File: config.mk
export PLATFORM = ihp-sg13g2
export DESIGN_NAME = traffic_lamp_sequencer_flat
export DESIGN_NICKNAME = d
export VERILOG_FILES = /design/src/rtl/traffic_lamp_sequencer_pkg.sv /design/src/rtl/traffic_lamp_sequencer_if.sv /design/src/rtl/traffic_lamp_sequencer_phase_timer.sv /design/src/rtl/traffic_lamp_sequencer.sv /design/src/flat_wrapper.sv
export SDC_FILE = /design/constraint.sdc
export NUM_CORES = 1
export LEC_CHECK = 0
export BUFFER_PORTS_ARGS = -buffer_cell sg13g2_buf_2
export CAP_MARGIN = 20
export CORE_UTILIZATION = 50
export CTS_BUF_LIST = sg13g2_buf_4
export DETAILED_ROUTE_END_ITERATION = 12
export GPL_TIMING_DRIVEN = 0
export PLACE_DENSITY_LB_ADDON = 0.25
export SYNTH_ARGS = -nofsm -noshare
export SYNTH_HDL_FRONTEND = slang
export SYNTH_HIERARCHICAL = 1
export SYNTH_SLANG_ARGS = --single-unit
File: constraint.sdc
create_clock -name clk -period 1.7 [get_ports clk]
set_input_delay 0.255 -clock clk [delete_from_list [all_inputs] [get_ports clk]]
set_output_delay 0.255 -clock clk [all_outputs]
set_load 0.05 [all_outputs]
File: src/rtl/traffic_lamp_sequencer_pkg.sv
// Shared types for the traffic lamp sequencer: FSM states and per-direction lamp vectors.
package traffic_pkg;

  typedef enum logic [2:0] {
    IDLE_RED,
    NS_GO,
    NS_AMBER,
    NS_CLEAR,
    EW_GO,
    EW_AMBER,
    EW_CLEAR,
    FAULT
  } traffic_state_t;

  typedef struct packed {
    logic red;
    logic amber;
    logic green;
  } lamp_t;

  localparam lamp_t LAMP_RED   = 3'b100;
  localparam lamp_t LAMP_AMBER = 3'b010;
  localparam lamp_t LAMP_GREEN = 3'b001;
  localparam lamp_t LAMP_OFF   = 3'b000;

endpackage

File: src/rtl/traffic_lamp_sequencer_if.sv
// Request/lamp bundle between the upstream controller (master) and the lamp sequencer (slave).
// Requests are level signals sampled every rising clk edge; lamps and status are registered Moore outputs.
interface traffic_lamp_sequencer_if;
  logic ns_green_req;
  logic ew_green_req;
  logic ns_red;
  logic ns_amber;
  logic ns_green;
  logic ew_red;
  logic ew_amber;
  logic ew_green;
  logic busy;
  logic fault;

  modport master (
    output ns_green_req, ew_green_req,
    input  ns_red, ns_amber, ns_green, ew_red, ew_amber, ew_green, busy, fault
  );

  modport slave (
    input  ns_green_req, ew_green_req,
    output ns_red, ns_amber, ns_green, ew_red, ew_amber, ew_green, busy, fault
  );
endinterface

File: src/rtl/traffic_lamp_sequencer_phase_timer.sv
// Down-counter shared by the green, amber, clear and flash phases; a load wins over a decrement.
module phase_timer #(
  parameter int CNT_W = 8
) (
  input  logic             clk,
  input  logic             reset,
  input  logic             load,
  input  logic [CNT_W-1:0] load_value,
  output logic             done
);

  logic [CNT_W-1:0] count;

  always_ff @(posedge clk or posedge reset) begin
    if (reset) begin
      count <= '0;
    end else if (load) begin
      count <= load_value;
    end else if (count != '0) begin
      count <= count - 1'b1;
    end
  end

  assign done = (count == '0);

endmodule

File: src/rtl/traffic_lamp_sequencer.sv
// Lamp sequencer: turns per-direction green requests into lamp drive with min-green,
// amber and all-red clearance timing, plus a sticky flashing-red fault on conflicting requests.
module traffic_lamp_sequencer
  import traffic_pkg::*;
#(
  parameter int MIN_GREEN     = 4,
  parameter int AMBER_CYCLES  = 3,
  parameter int ALLRED_CYCLES = 2,
  parameter int FLASH_CYCLES  = 2,
  parameter int CNT_W         = 8
) (
  input  logic                     clk,
  input  logic                     reset,
  traffic_lamp_sequencer_if.slave  bus,
  output traffic_state_t           dbg_state
);

  localparam logic [CNT_W-1:0] GREEN_LOAD  = CNT_W'(MIN_GREEN - 1);
  localparam logic [CNT_W-1:0] AMBER_LOAD  = CNT_W'(AMBER_CYCLES - 1);
  localparam logic [CNT_W-1:0] ALLRED_LOAD = CNT_W'(ALLRED_CYCLES - 1);
  localparam logic [CNT_W-1:0] FLASH_LOAD  = CNT_W'(FLASH_CYCLES - 1);

  traffic_state_t   state_q, state_d;
  logic             flash_q, flash_d;
  lamp_t            ns_q, ns_d, ew_q, ew_d;
  logic             busy_q, busy_d, fault_q, fault_d;
  logic             load;
  logic [CNT_W-1:0] load_value;
  logic             done;
  logic             ns_req, ew_req;

  assign ns_req = bus.ns_green_req;
  assign ew_req = bus.ew_green_req;

  phase_timer #(.CNT_W(CNT_W)) u_timer (
    .clk        (clk),
    .reset      (reset),
    .load       (load),
    .load_value (load_value),
    .done       (done)
  );

  always_ff @(posedge clk or posedge reset) begin
    if (reset) begin
      state_q <= IDLE_RED;
      flash_q <= 1'b0;
      ns_q    <= LAMP_RED;
      ew_q    <= LAMP_RED;
      busy_q  <= 1'b0;
      fault_q <= 1'b0;
    end else begin
      state_q <= state_d;
      flash_q <= flash_d;
      ns_q    <= ns_d;
      ew_q    <= ew_d;
      busy_q  <= busy_d;
      fault_q <= fault_d;
    end
  end

  always_comb begin
    state_d    = state_q;
    flash_d    = flash_q;
    load       = 1'b0;
    load_value = '0;
    if (state_q != FAULT && ns_req && ew_req) begin
      // Conflicting requests: reds start lit and the timer paces the flash.
      state_d    = FAULT;
      flash_d    = 1'b1;
      load       = 1'b1;
      load_value = FLASH_LOAD;
    end else begin
      case (state_q)
        IDLE_RED: begin
          if (ns_req) begin
            state_d = NS_GO; load = 1'b1; load_value = GREEN_LOAD;
          end else if (ew_req) begin
            state_d = EW_GO; load = 1'b1; load_value = GREEN_LOAD;
          end
        end
        NS_GO: if (done && !ns_req) begin
          state_d = NS_AMBER; load = 1'b1; load_value = AMBER_LOAD;
        end
        NS_AMBER: if (done) begin
          state_d = NS_CLEAR; load = 1'b1; load_value = ALLRED_LOAD;
        end
        NS_CLEAR: if (done) begin
          // Opposite direction gets priority so a waiting request is not starved.
          if (ew_req) begin
            state_d = EW_GO; load = 1'b1; load_value = GREEN_LOAD;
          end else if (ns_req) begin
            state_d = NS_GO; load = 1'b1; load_value = GREEN_LOAD;
          end else begin
            state_d = IDLE_RED;
          end
        end
        EW_GO: if (done && !ew_req) begin
          state_d = EW_AMBER; load = 1'b1; load_value = AMBER_LOAD;
        end
        EW_AMBER: if (done) begin
          state_d = EW_CLEAR; load = 1'b1; load_value = ALLRED_LOAD;
        end
        EW_CLEAR: if (done) begin
          if (ns_req) begin
            state_d = NS_GO; load = 1'b1; load_value = GREEN_LOAD;
          end else if (ew_req) begin
            state_d = EW_GO; load = 1'b1; load_value = GREEN_LOAD;
          end else begin
            state_d = IDLE_RED;
          end
        end
        FAULT: if (done) begin
          flash_d = ~flash_q; load = 1'b1; load_value = FLASH_LOAD;
        end
        default: state_d = FAULT;
      endcase
    end
  end

  // Lamps are decoded from the next state so they register in step with the state.
  always_comb begin
    ns_d    = LAMP_RED;
    ew_d    = LAMP_RED;
    busy_d  = 1'b0;
    fault_d = 1'b0;
    case (state_d)
      NS_GO:    ns_d = LAMP_GREEN;
      NS_AMBER: begin ns_d = LAMP_AMBER; busy_d = 1'b1; end
      NS_CLEAR: busy_d = 1'b1;
      EW_GO:    ew_d = LAMP_GREEN;
      EW_AMBER: begin ew_d = LAMP_AMBER; busy_d = 1'b1; end
      EW_CLEAR: busy_d = 1'b1;
      FAULT: begin
        ns_d    = flash_d ? LAMP_RED : LAMP_OFF;
        ew_d    = flash_d ? LAMP_RED : LAMP_OFF;
        fault_d = 1'b1;
      end
      default: ;
    endcase
  end

  assign bus.ns_red   = ns_q.red;
  assign bus.ns_amber = ns_q.amber;
  assign bus.ns_green = ns_q.green;
  assign bus.ew_red   = ew_q.red;
  assign bus.ew_amber = ew_q.amber;
  assign bus.ew_green = ew_q.green;
  assign bus.busy     = busy_q;
  assign bus.fault    = fault_q;
  assign dbg_state    = state_q;

endmodule
File: src/flat_wrapper.sv
// flat-port wrapper written by rule: the top's interface ports become plain ports
module traffic_lamp_sequencer_flat import traffic_pkg::*;
#(
  parameter int MIN_GREEN     = 4,
  parameter int AMBER_CYCLES  = 3,
  parameter int ALLRED_CYCLES = 2,
  parameter int FLASH_CYCLES  = 2,
  parameter int CNT_W         = 8
)
  (clk, reset, dbg_state, bus_ns_green_req, bus_ew_green_req, bus_ns_red, bus_ns_amber, bus_ns_green, bus_ew_red, bus_ew_amber, bus_ew_green, bus_busy, bus_fault);
  traffic_lamp_sequencer_if bus_i ();
  input  logic clk;
  input  logic reset;
  output traffic_state_t dbg_state;
  input wire logic [$bits(bus_i.ns_green_req)-1:0] bus_ns_green_req;
  input wire logic [$bits(bus_i.ew_green_req)-1:0] bus_ew_green_req;
  output wire logic [$bits(bus_i.ns_red)-1:0] bus_ns_red;
  output wire logic [$bits(bus_i.ns_amber)-1:0] bus_ns_amber;
  output wire logic [$bits(bus_i.ns_green)-1:0] bus_ns_green;
  output wire logic [$bits(bus_i.ew_red)-1:0] bus_ew_red;
  output wire logic [$bits(bus_i.ew_amber)-1:0] bus_ew_amber;
  output wire logic [$bits(bus_i.ew_green)-1:0] bus_ew_green;
  output wire logic [$bits(bus_i.busy)-1:0] bus_busy;
  output wire logic [$bits(bus_i.fault)-1:0] bus_fault;
  assign bus_i.ns_green_req = bus_ns_green_req;
  assign bus_i.ew_green_req = bus_ew_green_req;
  assign bus_ns_red = bus_i.ns_red;
  assign bus_ns_amber = bus_i.ns_amber;
  assign bus_ns_green = bus_i.ns_green;
  assign bus_ew_red = bus_i.ew_red;
  assign bus_ew_amber = bus_i.ew_amber;
  assign bus_ew_green = bus_i.ew_green;
  assign bus_busy = bus_i.busy;
  assign bus_fault = bus_i.fault;
  traffic_lamp_sequencer #(.MIN_GREEN(MIN_GREEN), .AMBER_CYCLES(AMBER_CYCLES), .ALLRED_CYCLES(ALLRED_CYCLES), .FLASH_CYCLES(FLASH_CYCLES), .CNT_W(CNT_W)) u_core (.clk(clk), .reset(reset), .bus(bus_i), .dbg_state(dbg_state));
endmodule
==> results of run 1 <==
power by group:
group,switching (mW),total [mW],internal (mW)
logic,0.418,0.781,0.364
clock network,0.0966,0.205,0.108
registers,0.0801,0.924,0.844
total,0.594,1.91,1.32
metal layers:
metal	GRT usage, %	wire (µm)
Metal2	16.73	2656
Metal3	9.578	2199
Metal4	0.04427	430
Metal5	0	10
worst reg2reg max path, delay by kind of cell (launching register included):
| kind | cells | stage delay [ns] |
|---|---|---|
| flops | 1 | 0.19 |
| simple gates | 3 | 0.49 |
| buf+inv | 13 | 0.88 |
logic make-up after synthesis:
| family | after synthesis | synth area share (%) |
|---|---|---|
| buffers and inverters | 27 | 9.232 |
| AOI/OAI and AO/OA | 51 | 20.95 |
| DFF | 20 | 39.56 |
| muxes | 1 | 0.7327 |
| and+or+nand+nor | 74 | 27.48 |
| xor gates and xnor gates | 3 | 1.758 |
| other | 1 | 0.2931 |
cell type report:
class / instances / area (µm²)
sequential: 20 / 985.2
fill: 234 / 1640
inverter: 15 / 81.65
tie: 6 / 43.55
multi-input combinational: 129 / 1272
timing repair buffer: 52 / 522.5
buffer: 10 / 150.6
clock buffer: 5 / 72.58
cells in the final DEF, fill, tap and decap left out, types with 6 or more instances in the layout:
| master | count |
|---|---|
| nand2_1 | 15 |
| or4_1 | 6 |
| buf_8 | 9 |
| dfrbpq_1 | 17 |
| buf_2 | 17 |
| nand2b_1 | 6 |
| inv_1 | 15 |
| tielo | 6 |
| nor2b_1 | 8 |
| buf_1 | 34 |
| nor2_1 | 11 |
| o21ai_1 | 27 |
| a21oi_1 | 8 |
| a22oi_1 | 6 |
| buf_4 | 6 |
sequential cells by signal (all words and copies together), names as in the netlist:
name	flops
u_core/bus.ew_green	1
u_core/dbg_state	3
u_core/bus.ns_amber	1
u_core/u_timer/count	8
u_core/bus.ns_red	1
u_core/bus.ew_red	1
u_core/bus.ew_amber	1
u_core/bus.ns_green	1
u_core/bus.busy	1
u_core/bus.fault	1
u_core/flash_q	1
worst max-delay path by stage:
stage	from	end	slack [ns]	depth (start not counted)
after floorplan	u_core/u_timer/count[0]$_DFFE_PP0P_	u_core/u_timer/count[4]$_DFFE_PP0P_	0.08	11
after global placement	u_core/u_timer/count[0]$_DFFE_PP0P_	u_core/u_timer/count[4]$_DFFE_PP0P_	-0.17	11
after detailed placement	u_core/u_timer/count[0]$_DFFE_PP0P_	u_core/u_timer/count[0]$_DFFE_PP0P_	-0.82	16
after CTS	u_core/u_timer/count[0]$_DFFE_PP0P_	u_core/u_timer/count[4]$_DFFE_PP0P_	0.02	15
after global routing	u_core/u_timer/count[1]$_DFFE_PP0P_	u_core/u_timer/count[5]$_DFFE_PP0P_	-0.03	16
final	u_core/u_timer/count[1]$_DFFE_PP0P_	u_core/u_timer/count[5]$_DFFE_PP0P_	0.04	16
timing repair:
action	in CTS	in global routing
pin swaps	2	4
resized for setup	22	4
setup buffers	5	21
setup endpoints to repair	14	3
per-stage QoR:
step	setup WS (ns)	instances	setup TNS, ns
6_report	0.03625	237	0
5_1_grt	-0.02620	237	-0.02620
4_1_cts	0.01565	217	0
3_5_place_dp	-0.8215	208	-5.615
3_3_place_gp	-0.1737	196	-0.5786
2_1_floorplan	0.08022	182	0
==> run_results.csv, run 1 <==
group,metric,value,unit
outcome,status,"complete, no violations",
critical_path,crit_buf_inv,13,
floorplanning,tap_cells,0,
power,finalPower,1.910,mW
sta,drv_fanout,0,
sta,maxSlewHeadroom,89.08,%
drt,first_pass_iters,4,
hold_path,hold_path_end,"u_core/flash_q$_DFF_PP0_",
sta,finalCritPeriodShare,97.87,%
power,peakVddDrop,3.470,mV
clocking,cts_hold_buf,0,
floorplanning,core-area,4768,µm²
logic_synthesis,ys_top_cells_by_area,"dfrbpq_1, o21ai_1, nand2_1",
drt,drt_wl_total,5297,µm
job,cap_violations,0,
logic_synthesis,synth_ff_type,"dfrbpq_1",
critical_path,worst_setup_path_start_kind,"flop",
sta,holdWs,0.3257,ns
logic_synthesis,ys_ff_latch,20,
logic_synthesis,synth_area_per_cell,13.99,µm²
power,p_leak,126.2,nW
clocking,cts_htree_levels,2,
clocking,cts_root_buffer,"buf_4",
clocking,clock_latency,0.19,ns
global_route,grt_max_degree,9,
drt,drcViolationCount,0,
global_route,grt-ovfl-total,0,
floorplanning,dieArea,11100,µm²
logic_synthesis,ys_warn_count,5,
hold_path,min-delay-start,"u_core/flash_q$_DFF_PP0_",
clocking,cts.reportedPaths.clkPinSlew,0.04,ns
logic_synthesis,synth_top_area_share,39.56,%
critical_path,critical-path-slowest-cell,"or4_1",
floorplanning,start_util,51.94,%
logic_synthesis,syn-cell-area,2477,µm²
critical_path,required,1.77,ns
floorplanning,die_x,105.4,µm
drt,vias,1501,
drt,postRouteAntennaNets,0,
critical_path,r2r_end,"u_core/u_timer/count[5]$_DFFE_PP0P_",
final_layout,diodes,0,
critical_path,crit_family,"buffers and inverters",
logic_synthesis,ys_seq_area_share,39.56,%
global_route,grt_pass1_vias,1316,
sta,skew,0.004865,ns
hold_path,hp-class,"flop to flop",
global_route,antenna_found_initial,0,
drt,drt_iter0_markers,150,
clocking,clockBufferDepth,2,
floorplanning,ioPinCount,15,
sta,setup_viol,0,
hold_path,hold-path-cell-count,2,
logic_synthesis,netlist_instances,177,
place,dp_hpwl,3635,µm
critical_path,ff2ff_path_depth,16,
place,placed_area,2727,µm²
critical_path,criticalPathCategory,"flop to flop",
logic_synthesis,yosysMostFrequentCell,"o21ai_1",
clocking,cts_made_buffers,5,
sta,worst_pin_slew,0.2739,ns
final_layout,nNetsFinal,243,
critical_path,end_kind,"flop",
logic_synthesis,synthTopCellsByCount,"o21ai_1, dfrbpq_1, nand2_1, inv_1, nor2_1",
critical_path,cpMostUsedCell,"buf_1",
floorplanning,fp.dieH,105.4,µm
critical_path,worstPathArrival,1.73,ns
critical_path,timing.rr.start,"u_core/u_timer/count[1]$_DFFE_PP0P_",
final_layout,syn_to_final_growth,26.30,%
sta,min_period,1.664,ns
power,power_density,610.5,nW/µm²
sta,timing_hold_violations_final,0,
floorplanning,num_rows,18,
global_route,grt_usage,6.364,%
clocking,cts_tree,"built",
sta,rsz0062_at_grt,"true",
final_layout,drive_above_1_share,18.57,%
final_layout,final_area,3128,µm²
critical_path,r2r_slack,0.04,ns
global_route,grt_pass1_wl,7754,µm
logic_synthesis,yosysTopAreaCell,"dfrbpq_1",
sta,drv_slew,0,
place,gp_congestion,0.4668,
drt,routedWlPerCell,22.35,µm
final_layout,final_util,65.60,%
drt,routed_via_density,6.333,
critical_path,cp_cell_sequence,"or4_1 -> buf_1 -> buf_1 -> buf_1 -> buf_1 -> buf_1 -> buf_1 -> buf_1 -> buf_1 -> buf_1 -> buf_1 -> buf_1 -> buf_1 -> buf_1 -> or4_1 -> nand3_1",
sta,fmax,601.1,MHz
critical_path,crit_fanout,2,
logic_synthesis,ys_types,32,
clocking,clock-sinks,20,
place,port-buffer-count,14,
critical_path,crit_path_max_incr_delay,0.24,ns
(Power assumes the default switching activity.)
==> inputs of run 2 (changes only) <==
--- a/config.mk
+++ b/config.mk
@@ -7,11 +7,13 @@
 export LEC_CHECK = 0
 export BUFFER_PORTS_ARGS = -buffer_cell sg13g2_buf_2
 export CAP_MARGIN = 20
-export CORE_UTILIZATION = 50
+export CORE_ASPECT_RATIO = 0.75
+export CORE_UTILIZATION = 43
 export CTS_BUF_LIST = sg13g2_buf_4
 export DETAILED_ROUTE_END_ITERATION = 12
 export GPL_TIMING_DRIVEN = 0
 export PLACE_DENSITY_LB_ADDON = 0.25
+export SETUP_SLACK_MARGIN = 0.5
 export SYNTH_ARGS = -nofsm -noshare
 export SYNTH_HDL_FRONTEND = slang
 export SYNTH_HIERARCHICAL = 1
==> run 2 against run 1 <==
Effect of this change:
- non-clock buffer count grew 3
- utilization is 3.7 points lower
- fmax fell by 1.5%
- highest routed layer unchanged
==> run_results.csv, run 2 (same netlist as run 1, synthesis figures left out) <==
group,metric,value,unit
final_layout,largest_reg_flops,8,
critical_path,cp_cell_sequence,"or4_1 -> buf_8 -> nor2_2 -> buf_1 -> buf_1 -> buf_1 -> buf_1 -> buf_1 -> buf_1 -> buf_2 -> and3_1 -> or4_1 -> a221oi_1 -> o21ai_1 -> nand3b_1",
power,p_leak,168.5,nW
critical_path,r2r_end,"u_core/bus.ns_red$_DFF_PP1_",
sta,skew,0.001700,ns
floorplanning,fp.dieH,100.7,µm
clocking,cts.reportedPaths.clkPinSlew,0.04,ns
sta,setup_viol,0,
final_layout,layout_commonest_cell,"buf_1",
sta,holdWs,0.3606,ns
critical_path,criticalPathCategory,"flop to flop",
critical_path,required,1.77,ns
final_layout,largest_register,"u_core/u_timer/count",
final_layout,drive_above_1_share,28.40,%
global_route,antenna_found_initial,0,
clocking,clockBufferDepth,2,
place,gp_congestion,0.4770,
critical_path,end_kind,"flop",
sta,finalCritPeriodShare,99.37,%
clocking,cts_tree,"built",
power,power_density,583.8,nW/µm²
job,cap_violations,0,
power,finalPower,2.027,mW
sta,fin_setup_tns,0,ns
place,place_inst,208,
sta,rsz0062_at_grt,"true",
hold_path,hold-path-cell-count,2,
final_layout,final_cell_mix,"buf_1, o21ai_1, buf_2",
global_route,grt_pass1_vias,1436,
drt,drt_wl_total,6071,µm
drt,first_pass_iters,4,
clocking,cts_hold_buf,0,
sta,drv_fanout,0,
critical_path,timing.rr.start,"u_core/u_timer/count[0]$_DFFE_PP0P_",
floorplanning,die_x,122.6,µm
critical_path,worst_setup_path_start_kind,"flop",
drt,routed_via_density,6.407,
critical_path,crit_fanout,2,
global_route,grt_pass1_wl,9000,µm
hold_path,hp-class,"flop to flop",
drt,vias,1557,
global_route,grt-ovfl-total,0,
sta,maxSlewHeadroom,90.24,%
clocking,clock_latency,0.19,ns
critical_path,crit_path_max_incr_delay,0.24,ns
outcome,status,"complete, no violations",
hold_path,min-delay-start,"u_core/u_timer/count[7]$_DFFE_PP0P_",
global_route,grt_max_degree,9,
final_layout,syn_to_final_growth,40.22,%
power,peakVddDrop,3.306,mV
sta,worst_pin_slew,0.2446,ns
global_route,grt_usage,6.599,%
sta,timing_hold_violations_final,0,
place,port-buffer-count,14,
sta,drv_slew,0,
critical_path,critical-path-slowest-cell,"or4_1",
place,dp_hpwl,3718,µm
sta,min_period,1.689,ns
drt,routedWlPerCell,24.98,µm
critical_path,ff2ff_path_depth,15,
final_layout,nNetsFinal,246,
final_layout,diodes,0,
floorplanning,start_util,44.12,%
floorplanning,ioPinCount,15,
final_layout,fillers,279,
drt,postRouteAntennaNets,0,
sta,fmax,592.0,MHz
drt,drcViolationCount,0,
final_layout,fin_cells,243,
critical_path,r2r_slack,0.01,ns
critical_path,cpMostUsedCell,"buf_1",
floorplanning,core-area,5614,µm²
clocking,cts_root_buffer,"buf_4",
floorplanning,dieArea,12350,µm²
floorplanning,tap_cells,0,
clocking,clock-sinks,20,
clocking,cts_made_buffers,5,
hold_path,hold_path_end,"u_core/u_timer/count[7]$_DFFE_PP0P_",
clocking,cts_htree_levels,2,
critical_path,worstPathArrival,1.76,ns
floorplanning,num_rows,17,
drt,drt_iter0_markers,123,
==> run 2: changes by cell type in the layout (fill, tap and decap cells not counted), moves of 2 or more <==
| cell | change |
|---|---|
| nor2b_1 | -2 |
| nor2b_2 | +2 |
| inv_1 | +2 |
| nor2_1 | -2 |
| nand2_1 | -3 |
| buf_16 | +7 |
| dfrbpq_2 | +6 |
| nand2_2 | +3 |
| nor2_2 | +2 |
| buf_1 | -5 |
| buf_2 | +2 |
| dfrbpq_1 | -6 |
==> run 2: how the worst max path moves through the flow <==
stage	start	endpoint	slack (ns)	cells after the start
global placement	u_core/u_timer/count[1]$_DFFE_PP0P_	u_core/u_timer/count[5]$_DFFE_PP0P_	0.16	11
finish	u_core/u_timer/count[0]$_DFFE_PP0P_	u_core/bus.ns_red$_DFF_PP1_	0.01	15
CTS	u_core/u_timer/count[1]$_DFFE_PP0P_	u_core/u_timer/count[4]$_DFFE_PP0P_	0.06	15
global route	u_core/u_timer/count[1]$_DFFE_PP0P_	u_core/bus.ns_red$_DFF_PP1_	-0.08	15
floorplan	u_core/u_timer/count[0]$_DFFE_PP0P_	u_core/u_timer/count[5]$_DFFE_PP0P_	0.30	11
detailed placement	u_core/u_timer/count[1]$_DFFE_PP0P_	u_core/u_timer/count[4]$_DFFE_PP0P_	-0.54	15
==> run 2: power breakdown <==
group,internal (mW),switching [mW],total [mW]
Sequential,0.854,0.0853,0.939
Combinational,0.413,0.446,0.859
Clock,0.114,0.115,0.229
Total,1.38,0.646,2.03
==> run 2: layout make-up <==
type | instances | area, µm² | area share [%]
flip-flops and latches | 20 | 996.1 | 28.68
tie cells | 6 | 43.55 | 1.254
plain buffers | 12 | 241.3 | 6.949
inverters | 15 | 83.46 | 2.403
repair buffers | 53 | 707.6 | 20.38
clock inverters | 3 | 16.33 | 0.4702
clock buffers | 5 | 72.58 | 2.090
multi-input cells | 129 | 1312 | 37.77
==> run 2: through the flow <==
step	area [µm²]	util (%)	setup slack, ns
after floorplan	2564	-	0.2968
after global placement	2691	47.93	0.1623
after detailed placement	2778	49.48	-0.5431
after CTS	3213	57.24	0.05603
after global routing	3473	61.86	-0.08442
final	3473	61.86	0.01067
==> run 2: per-layer routing <==
metal	vias up	GRT usage, %	wire length (µm)
Metal1	746	-	-
Metal5	-	0	57
Metal3	111	9.423	2411
Metal2	693	18.36	2954
Metal4	7	0.2475	647
==> run 2: worst max-delay path, delay by kind of cell (launching register included) <==
family | cells | cell delay (ns)
AOI/OAI and AO/OA | 2 | 0.19
buffers and inverters | 8 | 0.54
DFF | 1 | 0.19
and+or+nand+nor | 5 | 0.63
==> run 2: timing repair <==
item / CTS / global route
pin swaps: 8 / 11
resized for setup: 26 / 30
gates cloned: 0 / 0
setup endpoints to repair: 19 / 19
setup buffers: 20 / 7
==> inputs of run 3 (changes only) <==
--- a/config.mk
+++ b/config.mk
@@ -5,9 +5,9 @@
 export SDC_FILE = /design/constraint.sdc
 export NUM_CORES = 1
 export LEC_CHECK = 0
+export ABC_AREA = 1
 export BUFFER_PORTS_ARGS = -buffer_cell sg13g2_buf_2
 export CAP_MARGIN = 20
-export CORE_ASPECT_RATIO = 0.75
 export CORE_UTILIZATION = 43
 export CTS_BUF_LIST = sg13g2_buf_4
 export DETAILED_ROUTE_END_ITERATION = 12
==> run 3 against run 2 <==
Effect of this change:
- combinational power shrank 50%
- utilization is 5.2 points lower
- cell count down 11%
- count of clock-buffer cells in the layout stayed put
- clock skew rose by 0.0014 ns
- sequential power shrank 10%
- first-iteration DRC count decreased by 60%
- hold slack lost 0.054 ns
- largest cell class unchanged
- largest power group unchanged
==> run_results.csv, run 3 <==
group,metric,value,unit
critical_path,critPathLaunch,"u_core/u_timer/count[1]$_DFFE_PP0P_",
drt,wl_metal2,2301,µm
sta,timing_hold_violations_final,0,
power,finalPower,1.482,mW
logic_synthesis,synthTopCellsByCount,"nand2_1, inv_1, dfrbpq_1, a21oi_1, nor2_1",
outcome,status,"complete, no violations",
clocking,cts_tree,"built",
drt,drcViolationCount,0,
clocking,clock_latency,0.19,ns
clocking,clock-sinks,20,
global_route,antenna_found_initial,0,
global_route,grt_usage,5.263,%
drt,drt_iter0_markers,49,
floorplanning,num_rows,18,
sta,drv_slew,0,
drt,wl_metal4,141,µm
drt,dr.max_layer_used,"Metal4",
sta,setup_viol,0,
sta,holdWs,0.3062,ns
clocking,cts_made_buffers,5,
drt,routed_via_density,5.267,
logic_synthesis,synth_area_per_cell,12.93,µm²
job,cap_violations,0,
final_layout,nNetsFinal,223,
sta,skew,0.003147,ns
place,dp_hpwl,2681,µm
sta,fmax,663.5,MHz
floorplanning,ioPinCount,15,
clocking,cts.reportedPaths.clkPinSlew,0.04,ns
final_layout,seqCellArea,983.4,µm²
final_layout,final_util,56.63,%
critical_path,r2r_end,"u_core/u_timer/count[1]$_DFFE_PP0P_",
final_layout,largest_reg_flops,8,
logic_synthesis,ys_warn_count,5,
logic_synthesis,yosysTopAreaCell,"dfrbpq_1",
logic_synthesis,ys_types,20,
sta,finalCritPeriodShare,88.65,%
logic_synthesis,ys_top_cells_by_area,"dfrbpq_1, nand2_1, inv_1",
clocking,cts_root_buffer,"buf_4",
logic_synthesis,synth_top_area_share,46.47,%
logic_synthesis,ys_ff_latch,20,
floorplanning,start_util,44.52,%
critical_path,r2r_slack,0.19,ns
floorplanning,die_x,105.0,µm
critical_path,worst_setup_path_start_kind,"flop",
drt,drt_wl_total,3833,µm
final_layout,final_area,2682,µm²
clocking,clockBufferDepth,2,
sta,drv_fanout,0,
sta,worst_pin_slew,0.3887,ns
final_layout,largest_register,"u_core/u_timer/count",
critical_path,worstPathArrival,1.58,ns
final_layout,fillers,282,
power,power_density,552.7,nW/µm²
critical_path,ff2ff_path_depth,13,
logic_synthesis,syn-cell-area,2108,µm²
final_layout,layout_commonest_cell,"nand2_1",
sta,min_period,1.507,ns
place,placed_area,2330,µm²
drt,vias,1143,
critical_path,required,1.77,ns
hold_path,hp-class,"flop to flop",
floorplanning,tap_cells,0,
final_layout,drive_above_1_share,28.57,%
logic_synthesis,synth_ff_type,"dfrbpq_1",
critical_path,criticalPathCategory,"flop to flop",
drt,routedWlPerCell,17.66,µm
clocking,cts_hold_buf,0,
global_route,grt_pass1_wl,6386,µm
drt,first_pass_iters,4,
logic_synthesis,yosysMostFrequentCell,"nand2_1",
drt,postRouteAntennaNets,0,
sta,fin_setup_tns,0,ns
critical_path,crit_fanout,7,
final_layout,syn_to_final_growth,27.19,%
global_route,grt_pass1_vias,1075,
place,port-buffer-count,14,
floorplanning,fp.dieH,105.0,µm
critical_path,end_kind,"flop",
final_layout,diodes,0,
sta,rsz0062_at_grt,"true",
place,gp_congestion,0.4480,
floorplanning,core-area,4736,µm²
global_route,grt-ovfl-total,0,
final_layout,multi_input_area,1012,µm²
floorplanning,dieArea,11030,µm²
drt,metal3_length,1389,µm
logic_synthesis,ys_seq_area_share,46.47,%
clocking,cts_htree_levels,2,
power,p_leak,139.8,nW
sta,maxSlewHeadroom,84.50,%
critical_path,crit_end,"u_core/u_timer/count[1]$_DFFE_PP0P_",
final_layout,final_cell_mix,"nand2_1, inv_1, buf_1",
global_route,grt_max_degree,9,
critical_path,timing.rr.start,"u_core/u_timer/count[1]$_DFFE_PP0P_",
power,peakVddDrop,6.539,mV
logic_synthesis,netlist_instances,163,
[run 3: cell count changes after synthesis, sizes merged, moves of 6 or more]
cell / delta
a21oi: +9
or4: -6
nand3: +6
nand2: +28
o21ai: -21
a22oi: -6
buf: -11
inv: +17
[run 3: kinds of logic after synthesis]
kind of cell,synth area share (%)
other,0.3442
buffers and inverters,9.122
xor gates and xnor gates,0.6885
AOI/OAI and AO/OA,9.897
DFF,46.47
and+or+nand+nor,33.48
[run 3: final cells by class]
class / instances / area share [%]
inverters: 32 / 7.172
multi-input cells: 109 / 37.75
repair buffers: 44 / 13.73
clock buffers: 5 / 2.706
flip-flops and latches: 20 / 36.67
tie cells: 6 / 1.624
plain buffers: 1 / 0.3383
[run 3: repair_timing]
item,4_1_cts,5_1_grt
endpoints found under the setup margin,19,19
pin swaps,14,7
resized for setup,16,7
setup buffers,20,6
[run 3: metal layers]
layer | track usage, % | vias to the layer above
Metal1 | - | 627
Metal2 | 14.83 | 486
Metal3 | 7.214 | 30
Metal4 | 0 | 0
Metal5 | 0 | -
[run 3: how the worst min path moves through the flow]
stage	depth (start not counted)	from	endpoint
4_1_cts	2	u_core/u_timer/count[7]$_DFFE_PP0P_	u_core/u_timer/count[7]$_DFFE_PP0P_
3_3_place_gp	2	u_core/u_timer/count[7]$_DFFE_PP0P_	u_core/u_timer/count[7]$_DFFE_PP0P_
3_5_place_dp	2	u_core/u_timer/count[7]$_DFFE_PP0P_	u_core/u_timer/count[7]$_DFFE_PP0P_
5_1_grt	2	u_core/u_timer/count[7]$_DFFE_PP0P_	u_core/u_timer/count[7]$_DFFE_PP0P_
2_1_floorplan	2	u_core/u_timer/count[7]$_DFFE_PP0P_	u_core/u_timer/count[7]$_DFFE_PP0P_
6_report	2	u_core/u_timer/count[7]$_DFFE_PP0P_	u_core/u_timer/count[7]$_DFFE_PP0P_
[run 3: report_power, final]
| group | total [mW] | switching (mW) | internal, mW |
|---|---|---|---|
| clock network | 0.211 | 0.103 | 0.108 |
| logic | 0.426 | 0.240 | 0.186 |
| registers | 0.845 | 0.0397 | 0.805 |
| total | 1.48 | 0.382 | 1.10 |
[run 3: stage by stage]
step / setup WS (ns) / cells
floorplan: 0.3261 / 168
CTS: 0.2514 / 211
global route: 0.09323 / 217
finish: 0.1929 / 217
global placement: 0.1104 / 182
detailed placement: -0.02914 / 186
[run 3: critical path, stage by stage (launching register included)]
cell and delay [ns]:
dfrbpq_2 0.19, nor2_2 0.07, nand4_1 0.17, nor3_2 0.15
nand2_2 0.12, inv_4 0.06, nand4_1 0.14, inv_1 0.07
a21oi_2 0.04, nand3_1 0.07, buf_2 0.10, buf_2 0.08
nor2_2 0.07, a21oi_2 0.06
